**config.mk**
```make
export PLATFORM = asap7
export DESIGN_NAME = bus_cycle_decoder
export DESIGN_NICKNAME = d
export VERILOG_FILES = /design/src/rtl/bus_cycle_decoder.sv
export SDC_FILE = /design/constraint.sdc
export NUM_CORES = 1
export LEC_CHECK = 0
export BUFFER_PORTS_ARGS = -buffer_cell BUFx3_ASAP7_75t_R
export CAP_MARGIN = 20
export CORE_ASPECT_RATIO = 0.6
export CORE_MARGIN = 1.2
export CORE_UTILIZATION = 30
export CORNER = WC
export CTS_CLUSTER_SIZE = 20
export DETAILED_ROUTE_END_ITERATION = 10
export PLACE_DENSITY = 0.5
export SYNTH_ARGS = -nofsm -noshare
export SYNTH_HDL_FRONTEND = slang
export SYNTH_SLANG_ARGS = --single-unit
```
**constraint.sdc**
```tcl
# times in ps, capacitances in fF
create_clock -name clk -period 480 [get_ports clk]
set_input_delay 48 -clock clk [delete_from_list [all_inputs] [get_ports clk]]
set_output_delay 48 -clock clk [all_outputs]
set_load 1 [all_outputs]
```
**src/rtl/bus_cycle_decoder.sv**
```systemverilog
// 6502 bus-cycle decoder: samples the async CPU bus, finds PHI2 edges, decodes prioritised
// address windows, counts bus cycles and stretches single-step requests into an NMI pulse.
// Define BUS_CYCLE_DECODER_OPFETCH_EN to build the SYNC path and opfetch_stb.
`timescale 1ns/1ps
module bus_cycle_decoder #(
    parameter int                     ADDR_W      = 16,
    parameter int                     DATA_W      = 8,
    parameter int                     NWIN        = 2,
    // window 0 = FPGA page 0xFF00 (highest priority), window 1 = RAM in the upper half
    parameter logic [NWIN*ADDR_W-1:0] WIN_MASK    = {16'h8000, 16'hFF00},
    parameter logic [NWIN*ADDR_W-1:0] WIN_PATTERN = {16'h8000, 16'hFF00},
    parameter int                     SYNC_STAGES = 2,
    parameter int                     NMI_WIDTH   = 128,
    parameter int                     CNT_W       = 16
) (
    input  logic              clk,
    input  logic              rst_n,
    input  logic              phi2_async,
    input  logic              rw_async,
    input  logic              sync_async,
    input  logic [ADDR_W-1:0] a_async,
    input  logic [DATA_W-1:0] d_async,
    input  logic              step_req,
    output logic [NWIN-1:0]   win_hit,
    output logic [NWIN-1:0]   rd_stb,
    output logic [NWIN-1:0]   wr_stb,
    output logic [ADDR_W-1:0] cap_addr,
    output logic              cap_rw,
    output logic [DATA_W-1:0] cap_data,
    output logic [CNT_W-1:0]  cycle_cnt,
    output logic              opfetch_stb,
    output logic              nmi_n
);

    localparam int NMI_CW = $clog2(NMI_WIDTH);

    typedef enum logic {NMI_IDLE, NMI_ACTIVE} nmi_state_t;

    logic [SYNC_STAGES-1:0]             r_phi2_sync;
    logic [SYNC_STAGES-1:0]             r_rw_sync;
    logic [SYNC_STAGES-1:0][ADDR_W-1:0] r_a_sync;
    logic [SYNC_STAGES-1:0][DATA_W-1:0] r_d_sync;
    logic [1:0]                         r_phi2_hist;

    logic              w_phi2;
    logic              w_rw;
    logic [ADDR_W-1:0] w_addr;
    logic [DATA_W-1:0] w_data;
    logic              w_rise;
    logic              w_fall;
    logic [NWIN-1:0]   w_match;

    logic [NWIN-1:0]   r_win_hit;
    logic [NWIN-1:0]   r_rd_stb;
    logic [NWIN-1:0]   r_wr_stb;
    logic [ADDR_W-1:0] r_cap_addr;
    logic              r_cap_rw;
    logic [DATA_W-1:0] r_cap_data;
    logic [CNT_W-1:0]  r_cycle_cnt;
    logic              r_cycle_valid;

    nmi_state_t        r_nmi_state;
    logic [NMI_CW-1:0] r_nmi_cnt;
    logic              r_nmi_n;

    // PHI2 chain and history reset high: a PHI2 already high at reset release must not look like a rise.
    always_ff @(posedge clk or negedge rst_n) begin
        if (!rst_n) begin
            r_phi2_sync <= '1;
            r_rw_sync   <= '1;
            r_a_sync    <= '0;
            r_d_sync    <= '0;
            r_phi2_hist <= 2'b11;
        end else begin
            r_phi2_sync <= {r_phi2_sync[SYNC_STAGES-2:0], phi2_async};
            r_rw_sync   <= {r_rw_sync[SYNC_STAGES-2:0], rw_async};
            r_a_sync    <= {r_a_sync[SYNC_STAGES-2:0], a_async};
            r_d_sync    <= {r_d_sync[SYNC_STAGES-2:0], d_async};
            r_phi2_hist <= {r_phi2_hist[0], w_phi2};
        end
    end

    assign w_phi2 = r_phi2_sync[SYNC_STAGES-1];
    assign w_rw   = r_rw_sync[SYNC_STAGES-1];
    assign w_addr = r_a_sync[SYNC_STAGES-1];
    assign w_data = r_d_sync[SYNC_STAGES-1];
    assign w_rise = (r_phi2_hist == 2'b01);
    assign w_fall = (r_phi2_hist == 2'b10);

    // Scan from the top so the lowest matching index is the one left standing.
    always_comb begin
        w_match = '0;
        for (int i = NWIN - 1; i >= 0; i--) begin
            if ((w_addr & WIN_MASK[i*ADDR_W +: ADDR_W]) == WIN_PATTERN[i*ADDR_W +: ADDR_W]) begin
                w_match    = '0;
                w_match[i] = 1'b1;
            end
        end
    end

    always_ff @(posedge clk or negedge rst_n) begin
        if (!rst_n) begin
            r_win_hit     <= '0;
            r_rd_stb      <= '0;
            r_wr_stb      <= '0;
            r_cap_addr    <= '0;
            r_cap_rw      <= 1'b1;
            r_cap_data    <= '0;
            r_cycle_cnt   <= '0;
            r_cycle_valid <= 1'b0;
        end else begin
            r_rd_stb <= '0;
            r_wr_stb <= '0;
            if (w_rise) begin
                r_cap_addr    <= w_addr;
                r_cap_rw      <= w_rw;
                r_cycle_valid <= 1'b1;
                r_win_hit     <= w_match;
                if (w_rw) begin
                    r_rd_stb <= w_match;
                end
            end else if (w_fall && r_cycle_valid) begin
                if (!r_cap_rw) begin
                    r_cap_data <= w_data;
                    r_wr_stb   <= r_win_hit;
                end
                r_cycle_cnt   <= r_cycle_cnt + CNT_W'(1);
                r_cycle_valid <= 1'b0;
            end
        end
    end

`ifdef BUS_CYCLE_DECODER_OPFETCH_EN
    logic [SYNC_STAGES-1:0] r_sync_sync;
    logic                   r_opfetch;

    always_ff @(posedge clk or negedge rst_n) begin
        if (!rst_n) begin
            r_sync_sync <= '0;
            r_opfetch   <= 1'b0;
        end else begin
            r_sync_sync <= {r_sync_sync[SYNC_STAGES-2:0], sync_async};
            r_opfetch   <= w_rise & w_rw & r_sync_sync[SYNC_STAGES-1];
        end
    end

    assign opfetch_stb = r_opfetch;
`else
    logic w_unused_sync;
    assign w_unused_sync = sync_async;
    assign opfetch_stb   = 1'b0;
`endif

    // Requests arriving while the pulse is running are dropped, not queued.
    always_ff @(posedge clk or negedge rst_n) begin
        if (!rst_n) begin
            r_nmi_state <= NMI_IDLE;
            r_nmi_cnt   <= '0;
            r_nmi_n     <= 1'b1;
        end else begin
            case (r_nmi_state)
                NMI_IDLE: begin
                    if (step_req) begin
                        r_nmi_state <= NMI_ACTIVE;
                        r_nmi_cnt   <= NMI_CW'(NMI_WIDTH - 1);
                        r_nmi_n     <= 1'b0;
                    end
                end
                NMI_ACTIVE: begin
                    if (r_nmi_cnt == '0) begin
                        r_nmi_state <= NMI_IDLE;
                        r_nmi_n     <= 1'b1;
                    end else begin
                        r_nmi_cnt <= r_nmi_cnt - NMI_CW'(1);
                    end
                end
                default: r_nmi_state <= NMI_IDLE;
            endcase
        end
    end

    assign win_hit   = r_win_hit;
    assign rd_stb    = r_rd_stb;
    assign wr_stb    = r_wr_stb;
    assign cap_addr  = r_cap_addr;
    assign cap_rw    = r_cap_rw;
    assign cap_data  = r_cap_data;
    assign cycle_cnt = r_cycle_cnt;
    assign nmi_n     = r_nmi_n;

endmodule

```
==> results.sh <==
export IMPL_status="complete, no violations"
export IMPL_grt_max_degree=65
export IMPL_end_kind="flip-flop"
export IMPL_cts_buffers=9
export IMPL_ir_worst_vdd_mv=1.764
export IMPL_port_buffers=76
export IMPL_max_freq_mhz=2266
export IMPL_path_delay_family="simple AND/OR/NAND/NOR gates"
export IMPL_hp_class="input port to asynchronous set/reset pin"
export IMPL_syn_instance_count=341
export IMPL_drive_above_1_share=0.3702
export IMPL_vias=3710
export IMPL_slew_violations=0
export IMPL_viasPerCell=5.270
export IMPL_cts_hold_buf=82
export IMPL_setup_violations=0
export IMPL_area_growth_pct=35.80
export IMPL_n_antenna_cell=0
export IMPL_fin_area_um2=82.23
export IMPL_clock_skew_ps=7.519
export IMPL_start_kind="flip-flop"
export IMPL_grt_overflow_total=0
export IMPL_fp_dieW_um=20.74
export IMPL_drt_initial_drc_count=167
export IMPL_first_pass_iters=3
export IMPL_ctsLongestPathBuffers=2
export IMPL_clk_latency_ps=98
export IMPL_antenna_left=0
export IMPL_m4WireLength_um=77
export IMPL_rsz0062_at_grt="false"
export IMPL_dieArea_um2=278.0
export IMPL_reg2reg_depth=4
export IMPL_synth_seq_area_share=0.6949
export IMPL_synthDistinctLibCells=26
export IMPL_dp_hpwl_um=734.6
export IMPL_powerDensity_nw_per_um2=5525
export IMPL_min_period_ps=441.3
export IMPL_wl_m2_um=425
export IMPL_drc=0
export IMPL_core_area_um2=197.1
export IMPL_htree_levels=3
export IMPL_crit_path_cell_trace="OR3x1 -> OR4x1 -> OR5x1 -> XNOR2x2"
export IMPL_synthFlopType="DFFASRHQNx1"
export IMPL_hold_slack_ps=10.53
export IMPL_reg2reg_to="cycle_cnt[14]$_DFFE_PN0P_"
export IMPL_root_buffer="BUFx4"
export IMPL_tightest_slew_ps=237.6
export IMPL_routed_wl_um=1022
export IMPL_crit_fanout=13
export IMPL_postCtsSetupBuffers=0
export IMPL_ys_warn_count=1
export IMPL_fin_tns_setup_ps=0
export IMPL_reg2reg_slack_ps=39
export IMPL_finalCritPeriodShare=0.9194
export IMPL_cts_resized=0
export IMPL_cpMaxStageDelayCell="DFFASRHQNx1"
export IMPL_start_util=0.3072
export IMPL_wl_per_cell_um=1.452
export IMPL_power_leakage_nw=742.8
export IMPL_critPathKind="flip-flop to flip-flop"
export IMPL_gp_congestion=0.4996
export IMPL_syn_area_um2=60.55
export IMPL_io_pins=79
export IMPL_avgSynthCellArea_um2=0.1776
export IMPL_fin_nets=649
export IMPL_fp_dieH_um=13.41
export IMPL_clock_sinks=111
export IMPL_grt_pass1_wl_um=1717
export IMPL_final_util=0.4172
export IMPL_crit_required_ps=557
export IMPL_ys_ff_latch=111
export IMPL_finalHoldViolations=0
export IMPL_grt_use_total=0.04815
export IMPL_placed_area_um2=74.43
export IMPL_async_flop_share=1.000
export IMPL_maxCapViolCount=0
export IMPL_slowest_delay_ps=121
export IMPL_crit_buf_inv=0
export IMPL_max_slew_margin_rel=0.2576
export IMPL_grt_pass1_vias=3593
export IMPL_cts_tree="built"
export IMPL_wl_m3_um=478
export IMPL_clkTransAtPathRegs_ps=47
export IMPL_r2r_start="cycle_cnt[0]$_DFFE_PN0P_"
export IMPL_rows=40
export IMPL_arrival_ps=519
==> flip-flops by register name, summed over array words and instances, names as in the netlist <==
name,cells
r_nmi_state,1
w_addr,16
wr_stb,2
nmi_n,1
cap_rw,1
r_phi2_hist,2
r_d_sync,8
rd_stb,2
w_data,8
r_rw_sync,2
r_a_sync,16
r_cycle_valid,1
cap_addr,16
win_hit,2
cap_data,8
r_nmi_cnt,7
r_phi2_sync,2
cycle_cnt,16
==> cell usage in the layout (no fill, tap or decap), drive strengths merged <==
cell	instances
OR3	11
OAI21	3
XNOR2	13
DFFASRHQN	111
BUF	174
NOR2	8
AND4	1
INV	89
MAJ	1
OR5	1
TIEHI	111
OA211	1
AOI21	10
AND3	6
NAND2	22
OA21	20
OR2	1
AO22	1
AO21	6
TIELO	1
CKINVDC	1
AND2	18
AO221	2
OR4	12
==> synthesized netlist by cell type (4+ instances only) <==
master	count	area [um^2]
AND2x2	18	1.575
AND3x1	6	0.5249
AO21x1	6	0.5249
AOI21x1	10	1.166
BUFx2	6	0.4374
DFFASRHQNx1	111	42.08
INVx1	83	3.630
NAND2x1	22	1.925
NOR2x1	8	0.6998
OA21x2	20	2.041
OR3x1	11	0.9623
OR4x1	12	1.225
XNOR2x1	4	0.6998
XNOR2x2	9	1.443
==> area by class of cell <==
cell class	count	area [um^2]
Tie cell	112	4.899
Sequential cell	111	42.08
Timing Repair Buffer	164	13.30
Fill cell	989	114.9
Clock inverter	6	0.7290
Clock buffer	10	1.094
Inverter	84	3.689
Tap cell	80	2.333
Multi-Input combinational cell	137	14.11
==> how the worst max path moves through the flow <==
stage,start,end,cells after the start
global placement,cycle_cnt[0]$_DFFE_PN0P_,cycle_cnt[14]$_DFFE_PN0P_,4
CTS,cycle_cnt[0]$_DFFE_PN0P_,cycle_cnt[14]$_DFFE_PN0P_,4
finish,cycle_cnt[0]$_DFFE_PN0P_,cycle_cnt[14]$_DFFE_PN0P_,4
floorplan,cycle_cnt[1]$_DFFE_PN0P_,cycle_cnt[12]$_DFFE_PN0P_,5
global route,cycle_cnt[0]$_DFFE_PN0P_,cycle_cnt[14]$_DFFE_PN0P_,4
detailed placement,cycle_cnt[0]$_DFFE_PN0P_,cycle_cnt[14]$_DFFE_PN0P_,4
==> stage by stage <==
step,total power [mW],instances,worst slack [ps]
floorplan,0.3036,451,89.66
global placement,0.3437,606,43.06
detailed placement,0.3456,606,37.44
CTS,0.4600,704,34.57
global route,0.4757,704,26.13
finish,0.4543,704,38.68
==> routing by layer <==
| metal | part of all wire | GRT usage |
|---|---|---|
| M4 | 0.075 | 0.02269 |
| M2 | 0.42 | 0.1109 |
| M7 | 0 | 0 |
| M3 | 0.47 | 0.08961 |
| M6 | 0 | 0 |
| M5 | 0.039 | 0.01451 |
==> tightest hold or removal path: cells and delay by family <==
kind,cells,cell delay [ps]
buffers and inverters,3,113
==> where the power goes <==
group	internal [mW]	switching [mW]	total [mW]	leakage, nW
clock	0.0375	0.0693	0.107	26.4
combinational	0.0660	0.0514	0.118	447
sequential	0.209	0.0204	0.230	269
==> cell families (layout without fill, tap and decap cells) <==
| group | after synthesis | after routing | synth area share |
|---|---|---|---|
| DFF | 111 | 111 | 0.6949 |
| buffers and inverters | 91 | 264 | 0.07055 |
| and+or+nand+nor | 80 | 80 | 0.1192 |
| AOI/OAI and AO/OA | 43 | 43 | 0.07633 |
| xor gates and xnor gates | 13 | 13 | 0.03540 |
| other | 2 | 112 | 0.001445 |
| adders and majority gates | 1 | 1 | 0.002167 |
No activity file was read; power rests on OpenSTA's default activity.
